===== src/rtl/ppu_vram_port.sv =====
// ppu_vram_port: CPU-side PPUADDR/PPUDATA initiator for PPU memory.
// Handles the address latch, increment and the one-deep read buffer.
module ppu_vram_port #(
  parameter int         INC_SMALL = 1,
  parameter int         INC_LARGE = 32,
  parameter logic [7:0] BUF_INIT  = 8'h00
) (
  input  logic        clk,
  input  logic        rst,
  input  logic [2:0]  reg_sel,
  input  logic        cpu_wr,
  input  logic        cpu_rd,
  input  logic [7:0]  cpu_wdata,
  output logic [7:0]  cpu_rdata,
  output logic        rd_valid,
  output logic        busy,
  output logic [15:0] mem_addr,
  output logic [7:0]  mem_wdata,
  output logic        mem_we,
  output logic        mem_req,
  input  logic        mem_ack,
  input  logic [7:0]  mem_rdata
);

  typedef enum logic [2:0] {
    IDLE, WR, RD_PAL, GAP, RD_BUF
  } state_t;

  state_t      state, state_nx;
  logic [13:0] v;
  logic [5:0]  t_hi;
  logic        w, inc32;
  logic [7:0]  rbuf, wbyte;

  logic        wr0, wr6, wr7, rd2, rd7;
  logic        pal_hit;
  logic [13:0] fill_addr, step;
  logic        inc_en, buf_ld, pal_ld, buf_out;

  assign wr0 = cpu_wr && (reg_sel == 3'd0);
  assign wr6 = cpu_wr && (reg_sel == 3'd6);
  assign wr7 = cpu_wr && (reg_sel == 3'd7);
  assign rd2 = cpu_rd && (reg_sel == 3'd2);
  assign rd7 = cpu_rd && (reg_sel == 3'd7);

  assign pal_hit   = (v[13:8] == 6'h3F);
  assign fill_addr = pal_hit ? (v & 14'h2FFF) : v;
  assign step      = inc32 ? 14'(INC_LARGE) : 14'(INC_SMALL);

  assign busy      = (state != IDLE);
  assign mem_req   = (state == WR) || (state == RD_PAL) ||
                     (state == RD_BUF);
  assign mem_we    = (state == WR);
  assign mem_wdata = wbyte;
  assign mem_addr  = {2'b00, (state == RD_BUF) ? fill_addr : v};

  always_ff @(posedge clk or posedge rst) begin
    if (rst) state <= IDLE;
    else     state <= state_nx;
  end

  always_comb begin
    state_nx = state;
    inc_en   = 1'b0;
    buf_ld   = 1'b0;
    pal_ld   = 1'b0;
    buf_out  = 1'b0;
    unique case (state)
      IDLE: begin
        if (wr7) begin
          state_nx = WR;
        end else if (rd7) begin
          buf_out  = !pal_hit;
          state_nx = pal_hit ? RD_PAL : RD_BUF;
        end
      end
      WR: begin
        if (mem_ack) begin
          inc_en   = 1'b1;
          state_nx = IDLE;
        end
      end
      RD_PAL: begin
        if (mem_ack) begin
          pal_ld   = 1'b1;
          state_nx = GAP;
        end
      end
      GAP: state_nx = RD_BUF;
      RD_BUF: begin
        if (mem_ack) begin
          buf_ld   = 1'b1;
          inc_en   = 1'b1;
          state_nx = IDLE;
        end
      end
      default: state_nx = IDLE;
    endcase
  end

  always_ff @(posedge clk or posedge rst) begin
    if (rst) begin
      v         <= '0;
      t_hi      <= '0;
      w         <= 1'b0;
      inc32     <= 1'b0;
      rbuf      <= BUF_INIT;
      wbyte     <= '0;
      cpu_rdata <= '0;
      rd_valid  <= 1'b0;
    end else begin
      rd_valid <= buf_out | pal_ld;
      if (buf_out)     cpu_rdata <= rbuf;
      else if (pal_ld) cpu_rdata <= mem_rdata;
      if (wr0) inc32 <= cpu_wdata[2];
      if (buf_ld) rbuf <= mem_rdata;
      if (wr7 && !busy) wbyte <= cpu_wdata;
      // Low byte of t only ever surfaces through v, so it goes straight there.
      if (rd2) begin
        w <= 1'b0;
      end else if (wr6 && !busy) begin
        w <= !w;
        if (!w) t_hi <= cpu_wdata[5:0];
      end
      if (inc_en)                v <= v + step;
      else if (wr6 && !busy && w) v <= {t_hi, cpu_wdata};
    end
  end

endmodule

===== config.mk =====
export PLATFORM = ihp-sg13g2
export DESIGN_NAME = ppu_vram_port
export DESIGN_NICKNAME = d
export VERILOG_FILES = /design/src/rtl/ppu_vram_port.sv
export SDC_FILE = /design/constraint.sdc
export NUM_CORES = 1
export LEC_CHECK = 0
export ABC_AREA = 1
export CAP_MARGIN = 20
export CORE_MARGIN = 20
export CORE_UTILIZATION = 45
export CTS_CLUSTER_DIAMETER = 50
export CTS_CLUSTER_SIZE = 8
export DETAILED_ROUTE_END_ITERATION = 16
export DONT_BUFFER_PORTS = 1
export GPL_ROUTABILITY_DRIVEN = 0
export GPL_TIMING_DRIVEN = 0
export PLACE_DENSITY = 0.72
export RECOVER_POWER = 100
export SLEW_MARGIN = 20
export SYNTH_ARGS = -nofsm -noshare
export SYNTH_HDL_FRONTEND = slang
export SYNTH_SLANG_ARGS = --single-unit

===== constraint.sdc =====
create_clock -name clk -period 1.8 [get_ports clk]
set_input_delay 0.45 -clock clk [delete_from_list [all_inputs] [get_ports clk]]
set_output_delay 0.45 -clock clk [all_outputs]
set_load 0.005 [all_outputs]

---- Word level (Yosys, flattened, before mapping) ----
Cells that the tools add are included.
Widths: inputs -> output; s select.
storage, ports and cells
  register bits ........................... 50
  output and inout bits ................... 36
  input bits .............................. 24
  word-level logic and storage cells ...... 68
cells by class
  eq/ne operators ......................... 11
  bitwise logic cells ..................... 3
  add/subtract/negate cells ............... 1
  reduce and logical (&&, ||, !) cells .... 22
  mux-type cells .......................... 22
operators by type and width
  cell                number
  $mux 14             2
  $mux 13             2
  $mux 8              2
  $mux 3              5
  $add 14x6->14       1
  $pmux 3 s4          1
  $eq 3x2->1 const B  3
  $eq 3x3->1 const B  3
  $mux 1              9
  $logic_and 1x1->1   8
  $eq 6x6->1 const B  1
  $logic_not 3->1     2
  $mux 6              1
  $reduce_and 3->1    2
  $reduce_bool 2->1   3
  $eq 3x1->1 const B  1
  $logic_not 1->1     3
  $ne 3x3->1 const B  1
  $reduce_bool 3->1   1
  $logic_or 1x1->1    2
  $ne 2x1->1 const B  1
  $ne 2x2->1 const B  1
  $not 1->1           2
  $reduce_or 2->1     1
  $or 1x1->1          1

---- Longest topological paths before layout ----
Gate-level depths: netlist of the first run.
  depth in word-level cells ............... 6
  mapped depth ............................ 12
  mapped depth without buffers ............ 12

---- Least setup slack after synthesis of the first run ----
No wires, ideal clock.
  kind .................................... input to register
  from .................................... in cpu_wr
  to ...................................... reg v[10]
  data arrival time ....................... 1.291 ns
  required time ........................... 1.672 ns
  cell stages on the path ................. 9
  path buffers ............................ 1
  library setup time ...................... 0.128 ns
  path slack .............................. 0.381 ns
  path through ............................ nand3_1 nor3_1 nand2_1 inv_1 nor2_1 inv_1 buf_2 o21ai_1 a22oi_1
between the ends
  longest elaborated chain between the ends .. 4
RTL lines
  item                             RTL line  source
  from (decl)                      11        input logic cpu_wr,
  $logic_and 1x1->1                41        assign wr6 = cpu_wr && (reg_sel == 3'd6);
  $logic_and 1x1->1 (2 in series)  126       else if (wr6 && !busy && w) v <= {t_hi, cpu_wdata};
  $reduce_bool 2->1 (no line)      -
  to (signal assigned)             125       if (inc_en) v <= v + step;
  to (signal assigned)             126
  to (decl)                        30        logic [13:0] v;
No other way between the ends.
A chain may end at the register's enable or synchronous reset.

---- Worst setup path in the final report of the first run ----
  from .................................... reg state[1]
  to ...................................... reg cpu_rdata[7]
between the ends
  longest elaborated chain between the ends .. 3
  elaborated cells between the ends (all ways) .. 6
  those cells by class .................... eq/ne (1); mux (3); reduce/logical (2)
RTL lines
  item                                                          RTL line  source
  from (decl)                                                   29        state_t state, state_nx;
  from (signal assigned)                                        59        else state <= state_nx;
  $eq 3x2->1 / $logic_not 3->1 (equally long branches)          68        unique case (state)
  $mux 1                                                        68
  $reduce_bool 2->1 (no line) / $mux 8 (equally long branches)  -
  to (signal assigned)                                          113       if (buf_out) cpu_rdata <= rbuf;
  to (signal assigned)                                          114       else if (pal_ld) cpu_rdata <= mem_rdata;
  to (decl)                                                     14        output logic [7:0] cpu_rdata,
Several ways; a longest one is shown, not always the timed one.

==> results of run 1 <==
## where the power goes
group | total [mW] | switching [mW] | internal [mW]
combinational | 0.843 | 0.472 | 0.371
sequential | 2.41 | 0.231 | 2.17
clock | 0.447 | 0.252 | 0.195
## cells in the final DEF, fill, tap and decap left out
master / netlist / layout
a21o_1: 2 / 2
a21oi_1: 12 / 12
a22oi_1: 15 / 15
buf_1: 18 / 34
buf_2: 2 / 2
buf_4: 1 / 10
dfrbpq_1: 50 / 50
inv_1: 34 / 39
inv_2: 1 / 2
inv_4: 1 / 1
mux2_1: 11 / 11
nand2_1: 41 / 39
nand2_2: 1 / 3
nand2b_1: 7 / 7
nand3_1: 8 / 8
nand3b_1: 2 / 2
nand4_1: 1 / 1
nor2_1: 14 / 14
nor2b_1: 2 / 2
nor3_1: 9 / 7
nor3_2: 3 / 5
o21ai_1: 39 / 39
or2_1: 2 / 2
tielo: 1 / 2
xnor2_1: 1 / 1
xor2_1: 2 / 2
## registers in the layout (all words and copies together) (netlist names), 3 cells and up
name and flops:
cpu_rdata 8, rbuf 8, state 3, mem_wdata 8, v 14, t_hi 6
## timing repair
item	CTS	global route
setup endpoints to repair	0	6
resized for setup	0	5
setup buffers	0	0
## worst register-to-register path, stage delays in order, from the launching register on
cell      delay, ps
dfrbpq_1        250
nor3_2          100
inv_1           100
nor2_1          130
nand2_1         110
nor2_1          130
buf_1           210
or2_1           110
buf_2            70
buf_1           170
o21ai_1          90
## how the worst min path moves through the flow
stage | from | end | slack, ps | depth (start not counted)
after floorplan | t_hi[4]$_DFFE_PP0P_ | t_hi[4]$_DFFE_PP0P_ | 270 | 2
after global placement | t_hi[5]$_DFFE_PP0P_ | t_hi[5]$_DFFE_PP0P_ | 280 | 2
after detailed placement | t_hi[4]$_DFFE_PP0P_ | t_hi[4]$_DFFE_PP0P_ | 290 | 2
after CTS | t_hi[4]$_DFFE_PP0P_ | t_hi[4]$_DFFE_PP0P_ | 300 | 2
after global routing | mem_rdata[5] | rbuf[5]$_DFFE_PP0P_ | 310 | 1
final | t_hi[4]$_DFFE_PP0P_ | t_hi[4]$_DFFE_PP0P_ | 300 | 2
## final cells by class
class / instances / area (sq um) / share of cell area (%)
timing repair buffer: 16 / 116 / 2.43
multi-input combinational: 172 / 1670 / 34.9
clock inverter: 6 / 32.7 / 0.684
clock buffer: 9 / 131 / 2.73
buffer: 21 / 163 / 3.42
sequential: 50 / 2450 / 51.3
tie: 2 / 14.5 / 0.304
inverter: 36 / 205 / 4.29
## logic make-up after synthesis
logic type / count (synthesis)
AND/OR/NAND/NOR: 90
other: 1
flip-flops: 50
multiplexers: 11
AO/OA/AOI/OAI: 68
buffers and inverters: 57
XOR/XNOR: 3
## per-layer routing
| layer | vias up | part of all wire [%] | track usage, % |
|---|---|---|---|
| Metal1 | 1020 | - | - |
| Metal2 | 881 | 52 | 16.3 |
| Metal3 | 40 | 46 | 10.1 |
| Metal4 | 0 | 2.4 | 0 |
| Metal5 | - | 0 | 0 |
==> impl_metrics.csv, run 1 <==
group,metric,value,unit
status,status,"finished clean",
yosys,yosysMostFrequentCell,"dfrbpq_1",
yosys,ys_warn_count,1,
layout,final_util,50.9,%
yosys,synth_comb_area_leader,"simple AND/OR/NAND/NOR gates",
critical_path,critPathLaunchType,"register",
layout,fill_cells,546,
yosys,synth-seq-area-share,54.8,%
sta,maxSlewHeadroom,87.0,%
clocking,cts_max_level,3,
detailed_routing,first_pass_iters,5,
critical_path,cp-endpoint,"cpu_rdata[7]$_DFFE_PP0P_",
layout,syn_to_final_growth,6.95,%
power,finalPower,3.70,mW
global_routing,grt_remaining_overflow,0,
critical_path,path_cells,"nor3_2 -> inv_1 -> nor2_1 -> nand2_1 -> nor2_1 -> buf_1 -> or2_1 -> buf_2 -> buf_1 -> o21ai_1",
critical_path,crit_arrival,1720,ps
layout,fin_nets,332,
yosys,synthMuxAreaShare,4.47,%
critical_path,r2r_end,"cpu_rdata[7]$_DFFE_PP0P_",
clocking,clock-sinks,50,
layout,stdcell_area,4780,sq um
clocking,cts-root-buf,"buf_4",
place,dp.cells,297,
sta,fmaxAchievable,623,MHz
sta,post-route-period-util,89.1,%
yosys,netlist_area,4470,sq um
critical_path,worstReg2RegStart,"state[1]$_DFFE_PP0P_",
yosys,synth_ff_type,"dfrbpq_1",
yosys,synth_seq_cells,50,
detailed_routing,drt_iter0_markers,101,
global_routing,grt_antenna_before_repair,0,
min_path,hp-class,"reg2reg",
global_routing,grt_pass1_wl,13600,um
layout,drive_gt1_share,7.37,%
global_routing,grt_max_degree,9,
yosys,synthSimpleGateAreaFrac,16.8,%
yosys,synth.distinct_cells,26,
sta,drv_fanout,0,
clocking,clkTransAtPathRegs,50,ps
power,vdd_drop_max,5.12,mV
detailed_routing,wl_metal4,210,um
global_routing,track_usage,6.39,%
clocking,clockBufferDepth,2,
run,drv_cap,0,
place,pre_cts_slack,-53.6,ps
sta,clock-skew-final,5.02,ps
yosys,synth.largest_area_cell,"dfrbpq_1",
floorplanning,io_pins,60,
floorplanning,die_height,140,um
power,p_leak,310,nW
power,p_per_area,773,nW/um^2
detailed_routing,wl_metal3,4030,um
layout,finalNonFillerCells,312,
place,io_buffers,0,
critical_path,rr_worst_depth,10,
yosys,synth.avg_cell_area,16.0,sq um
detailed_routing,routed_wl,8810,um
detailed_routing,wire_per_inst,28.2,um
floorplanning,die_w,140,um
floorplanning,tapCellCount,0,
layout,num_antenna_cells,0,
yosys,netlist_instances,280,
critical_path,crit_type,"reg2reg",
floorplanning,rows,25,
floorplanning,coreArea,9390,sq um
yosys,synthTopCellsByCount,"50 x dfrbpq_1, 41 x nand2_1, 39 x o21ai_1",
critical_path,crit_family,"simple AND/OR/NAND/NOR gates",
clocking,clock_latency,230,ps
yosys,synth_top_area_share,54.8,%
clocking,cts_buffers,9,
sta,grt_setup_unrepaired,"false",
sta,tightestPinTransition,327,ps
critical_path,cp-startpoint,"state[1]$_DFFE_PP0P_",
sta,hold_ws,298,ps
clocking,cts_tree,"built",
global_routing,grt_pass1_vias,1993,
yosys,synth_compound_area_share,14.6,%
sta,finalCriticalPeriod,1600,ps
sta,slew_violations,0,
floorplanning,die_area,19500,sq um
detailed_routing,metal2Wirelength,4570,um
detailed_routing,route.detailed.drc,0,
place,place_area,4590,sq um
critical_path,rrSetupSlack,200,ps
critical_path,worst-path-buf-inv,4,
floorplanning,start_util,47.6,%
detailed_routing,viasPerCell,6.22,
sta,setup_violations,0,
critical_path,slowest_delay,250,ps
critical_path,endpoint_kind,"register",
sta,fin_setup_tns,0,ps
critical_path,critical_path.slowest_cell,"dfrbpq_1",
sta,postLayoutSetupSlackWorst,196,ps
detailed_routing,ant_nets,0,
detailed_routing,num_vias,1941,
clocking,hold_buffers,0,
yosys,synthTopCellsByArea,"dfrbpq_1 55%, o21ai_1 7.9%, nand2_1 6.7%",
yosys,synth-xor-area-share,0.975,%
critical_path,cp_max_fo,8,
place,dp_hpwl,6990,um
critical_path,cp.depth,10,
sta,hold_viol,0,
critical_path,critPathRequiredTime,1910,ps
(Power assumes the default switching activity.)
==> run 2, diff against run 1 <==
- CORE_UTILIZATION: 45 -> 40
- PLACE_DENSITY: 0.72 -> 0.66
==> run 2 against run 1 <==
Utilization fell by 6.5 points. Worst hold slack got worse by 3.3 ps. Worst setup slack got worse by 18 ps. Critical path depth rose by 1. Critical endpoint is now v[0]$_DFFE_PP0P_. Die area rose by 8.8%. First-iteration DRC count fell by 40%. Largest power group unchanged. Clock-buffer cell count did not move. Non-clock buffer count did not move.
==> impl_metrics.csv, run 2 (synthesis gave the netlist of run 1 again) <==
group,metric,value,unit
detailed_routing,num_vias,1900,
floorplanning,tapCellCount,0,
power,p_leak,391,nW
clocking,cts_tree,"built",
sta,fmaxAchievable,616,MHz
detailed_routing,viasPerCell,6.09,
detailed_routing,metal2Wirelength,4760,um
detailed_routing,ant_nets,0,
layout,fill_cells,663,
layout,largest_register_ffs,14,
clocking,clockBufferDepth,2,
global_routing,grt_pass1_wl,13400,um
detailed_routing,wl_metal4,82,um
power,finalPower,3.69,mW
critical_path,critPathRequiredTime,1900,ps
status,status,"finished clean",
floorplanning,die_w,146,um
layout,syn_to_final_growth,6.54,%
detailed_routing,route.detailed.drc,0,
min_path,min_path_cells,2,
floorplanning,io_pins,60,
sta,finalCriticalPeriod,1620,ps
sta,tightestPinTransition,349,ps
critical_path,crit_type,"reg2reg",
layout,stdcell_area,4760,sq um
sta,hold_viol,0,
power,p_per_area,775,nW/um^2
sta,slew_violations,0,
sta,hold_ws,295,ps
global_routing,grt_pass1_vias,1946,
run,drv_cap,0,
clocking,hold_buffers,0,
detailed_routing,first_pass_iters,4,
floorplanning,start_util,41.6,%
global_routing,grt_remaining_overflow,0,
clocking,clkTransAtPathRegs,50,ps
place,io_buffers,0,
power,vdd_drop_max,8.39,mV
layout,finalNonFillerCells,312,
floorplanning,die_height,146,um
place,dp.cells,297,
critical_path,critPathLaunchType,"register",
global_routing,grt_max_degree,9,
layout,layout_common_cells,"50 x dfrbpq_1, 40 x inv_1, 40 x nand2_1, 39 x o21ai_1, 35 x buf_1",
floorplanning,die_area,21200,sq um
detailed_routing,wire_per_inst,28.2,um
sta,drv_fanout,0,
place,pre_cts_slack,-71.7,ps
global_routing,grt_antenna_before_repair,0,
sta,maxSlewHeadroom,86.1,%
clocking,clock_latency,230,ps
critical_path,rr_worst_depth,11,
clocking,cts_max_level,3,
sta,clock-skew-final,5.32,ps
sta,grt_setup_unrepaired,"false",
floorplanning,coreArea,10700,sq um
layout,layout_commonest_cell,"dfrbpq_1",
clocking,cts_buffers,9,
global_routing,track_usage,5.75,%
layout,fin_nets,332,
sta,post-route-period-util,90.1,%
place,place_area,4590,sq um
layout,num_antenna_cells,0,
min_path,hp-class,"reg2reg",
critical_path,cp_max_fo,8,
clocking,clock-sinks,50,
detailed_routing,routed_wl,8790,um
detailed_routing,drt_iter0_markers,61,
layout,final_util,44.4,%
sta,postLayoutSetupSlackWorst,177,ps
sta,setup_violations,0,
critical_path,endpoint_kind,"register",
clocking,cts-root-buf,"buf_4",
layout,drive_gt1_share,5.77,%
floorplanning,rows,27,
critical_path,crit_arrival,1720,ps
detailed_routing,wl_metal3,3940,um
layout,largest-register,"v",
place,dp_hpwl,6930,um
sta,fin_setup_tns,0,ps
==> run 2: metal layers <==
| metal | global-route usage, % | share of wire (%) | up-vias |
|---|---|---|---|
| Metal4 | 0 | 0.93 | 0 |
| Metal5 | 0 | 0 | - |
| Metal2 | 14.7 | 54 | 867 |
| Metal1 | - | - | 1017 |
| Metal3 | 9.01 | 45 | 16 |
==> run 2: report_power, final <==
group	total, mW	switching, mW	internal (mW)
Combinational	0.843	0.476	0.367
Sequential	2.40	0.227	2.17
Clock	0.442	0.247	0.195
==> run 2: cell type report <==
type	count	area (sq um)	share of cell area, %
Clock inverter	6	32.7	0.686
Tie cell	2	14.5	0.305
Inverter	36	203	4.27
Sequential cell	50	2450	51.5
Clock buffer	9	131	2.74
Timing Repair Buffer	16	116	2.44
Multi-Input combinational cell	172	1650	34.7
Buffer	21	161	3.39
==> run 2: path summary, 6_finish.rpt <==
kind	from	end	slack (ps)
max	state[0]$_DFFE_PP0P_	v[0]$_DFFE_PP0P_	180
min	t_hi[3]$_DFFE_PP0P_	t_hi[3]$_DFFE_PP0P_	290
max reg2reg	state[0]$_DFFE_PP0P_	v[0]$_DFFE_PP0P_	180
min reg2reg	t_hi[3]$_DFFE_PP0P_	t_hi[3]$_DFFE_PP0P_	290
max in group asynchronous	rst	cpu_rdata[2]$_DFFE_PP0P_	690
min in group asynchronous	rst	v[9]$_DFFE_PP0P_	550
==> run 2: worst max-delay path, cell delays in order, from the launching register on <==
cell,delay [ps]
dfrbpq_1,220
inv_1,70
nor3_1,200
or2_1,150
nand2_2,130
inv_2,120
nor2_2,100
inv_1,60
buf_2,100
buf_1,180
o21ai_1,90
a22oi_1,90
==> run 2: what timing repair did <==
action	4_1_cts	5_1_grt
resized for setup	0	5
setup buffers	0	0
setup endpoints to repair	0	6
==> run 3, diff against run 2 <==
- CORE_MARGIN: 20 -> 24
- CTS_CLUSTER_SIZE: 8 -> 7
- SKIP_CTS_REPAIR_TIMING: unset -> 1
==> run 3 against run 2 <==
Worst setup slack better by 4.4 ps. Clock power up 1%. Cell count stayed put. Sequential cell count is the same. Maximum frequency up 0.27%. Power is essentially flat. Combinational power decreased by 0.5%.
==> impl_metrics.csv, run 3 (synthesis gave the netlist of run 1 again) <==
group,metric,value,unit
detailed_routing,viasPerCell,6.29,
detailed_routing,wl_metal4,155,um
clocking,clockBufferDepth,2,
clocking,clock-sinks,50,
detailed_routing,route.detailed.drc,0,
detailed_routing,wl_metal3,4240,um
power,p_sw,0.954,mW
power,pwr-share-clk,12.1,%
layout,largest-register,"v",
power,power_frac_seq,65.1,%
sta,grt_setup_unrepaired,"false",
power,p_per_area,775,nW/um^2
floorplanning,die_height,154,um
sta,clock-skew-final,5.39,ps
floorplanning,die_area,23600,sq um
detailed_routing,routed_wl,9000,um
min_path,min_path_cells,2,
sta,post-route-period-util,89.9,%
global_routing,grt_antenna_before_repair,0,
place,pre_cts_slack,-37.3,ps
run,drv_cap,0,
place,place_area,4590,sq um
global_routing,grt_pass1_wl,13700,um
place,dp_hpwl,7080,um
critical_path,critPathLaunchType,"register",
power,vdd_drop_max,4.99,mV
critical_path,endpoint_kind,"register",
sta,finalCriticalPeriod,1620,ps
critical_path,worstReg2RegStart,"inc32$_DFFE_PP0P_",
layout,layout_common_cells,"50 x dfrbpq_1, 40 x inv_1, 40 x nand2_1, 39 x o21ai_1, 35 x buf_1",
power,p_sw_share,25.8,%
detailed_routing,metal2Wirelength,4600,um
detailed_routing,drt_iter0_markers,114,
detailed_routing,first_pass_iters,4,
sta,tightestPinTransition,332,ps
sta,setup_violations,0,
clocking,clkTransAtPathRegs,50,ps
layout,num_antenna_cells,0,
layout,syn_to_final_growth,6.58,%
layout,fin_nets,332,
critical_path,r2r_end,"v[13]$_DFFE_PP0P_",
critical_path,cp-startpoint,"inc32$_DFFE_PP0P_",
layout,drive_gt1_share,6.41,%
place,io_buffers,0,
sta,fmaxAchievable,618,MHz
place,dp.cells,297,
layout,fill_cells,657,
layout,finalNonFillerCells,312,
critical_path,crit_type,"reg2reg",
global_routing,grt_pass1_vias,1985,
sta,hold_viol,0,
critical_path,critPathRequiredTime,1930,ps
detailed_routing,num_vias,1961,
power,p_comb_share,22.8,%
clocking,cts_buffers,9,
floorplanning,die_w,154,um
clocking,cts-root-buf,"buf_4",
detailed_routing,ant_nets,0,
sta,postLayoutSetupSlackWorst,182,ps
global_routing,grt_max_degree,9,
power,power.internal,2.74,mW
layout,layout_commonest_cell,"dfrbpq_1",
global_routing,grt_remaining_overflow,0,
critical_path,crit_arrival,1740,ps
clocking,cts_max_level,3,
critical_path,rrSetupSlack,180,ps
sta,maxSlewHeadroom,86.8,%
status,status,"finished clean",
layout,stdcell_area,4760,sq um
layout,largest_register_ffs,14,
clocking,cts_tree,"built",
clocking,clock_latency,240,ps
power,p_leak,394,nW
critical_path,cp_max_fo,6,
floorplanning,coreArea,10800,sq um
floorplanning,tapCellCount,0,
sta,drv_fanout,0,
critical_path,cp-endpoint,"v[13]$_DFFE_PP0P_",
floorplanning,start_util,41.4,%
global_routing,track_usage,5.27,%
sta,slew_violations,0,
min_path,hp-class,"reg2reg",
critical_path,rr_worst_depth,12,
floorplanning,rows,27,
detailed_routing,wire_per_inst,28.8,um
floorplanning,io_pins,60,
-- run 3: cell types whose count changed in the layout (fill, tap and decap cells not counted) --
cell	change
buf_2	+1
dlygate4sd1_1	-1
nor3_2	+1
nor3_1	-1
-- run 3: area by class of cell --
class	count	area (sq um)	share of cell area [%]
Sequential cell	50	2450	51.4
Clock buffer	9	131	2.74
Tie cell	2	14.5	0.305
Timing Repair Buffer	16	118	2.48
Clock inverter	6	32.7	0.686
Buffer	21	154	3.24
Multi-Input combinational cell	172	1660	34.8
Inverter	36	203	4.27
-- run 3: how the worst min path moves through the flow --
stage,startpoint,endpoint,slack [ps]
after global placement,t_hi[5]$_DFFE_PP0P_,t_hi[5]$_DFFE_PP0P_,280
after CTS,t_hi[3]$_DFFE_PP0P_,t_hi[3]$_DFFE_PP0P_,300
final,t_hi[3]$_DFFE_PP0P_,t_hi[3]$_DFFE_PP0P_,300
after global routing,cpu_wdata[5],v[5]$_DFFE_PP0P_,280
after detailed placement,t_hi[3]$_DFFE_PP0P_,t_hi[3]$_DFFE_PP0P_,280
after floorplan,t_hi[4]$_DFFE_PP0P_,t_hi[4]$_DFFE_PP0P_,270
-- run 3: worst max-delay path, cell delays in order (launching register included) --
cell and delay (ps):
dfrbpq_1 240, inv_4 40, nand3_1 150, nor3_1 200
nand3_1 110, nand2_1 90, nand3_1 220, nor3_2 180
nand2_1 80, nand2_1 40, nand3_1 70, nand2_1 40
nand2_1 40
-- run 3: power groups by stage --
stage	combinational, mW	clock (mW)	sequential [mW]
finish	0.839	0.447	2.40
global route	0.957	0.501	2.46
CTS	0.852	0.457	2.42
detailed placement	0.841	0	2.44
global placement	0.810	0	2.43
floorplan	0.659	0	2.35
-- run 3: metal layers --
metal,share of wire (%),vias up,global-route usage (%)
Metal1,-,1015,-
Metal2,51,909,12.5
Metal3,47,37,8.96
Metal4,1.7,0,0
Metal5,0,-,0
-- run 3: through the flow --
step | power (mW) | hold WS (ps) | util [%] | setup TNS [ps]
floorplan | 3.00 | 266 | - | 0
global placement | 3.24 | 280 | 41.5 | -2950
detailed placement | 3.28 | 282 | 42.6 | -82.6
CTS | 3.73 | 296 | 44.1 | 0
global route | 3.92 | 284 | 44.2 | 0
finish | 3.69 | 296 | 44.2 | 0
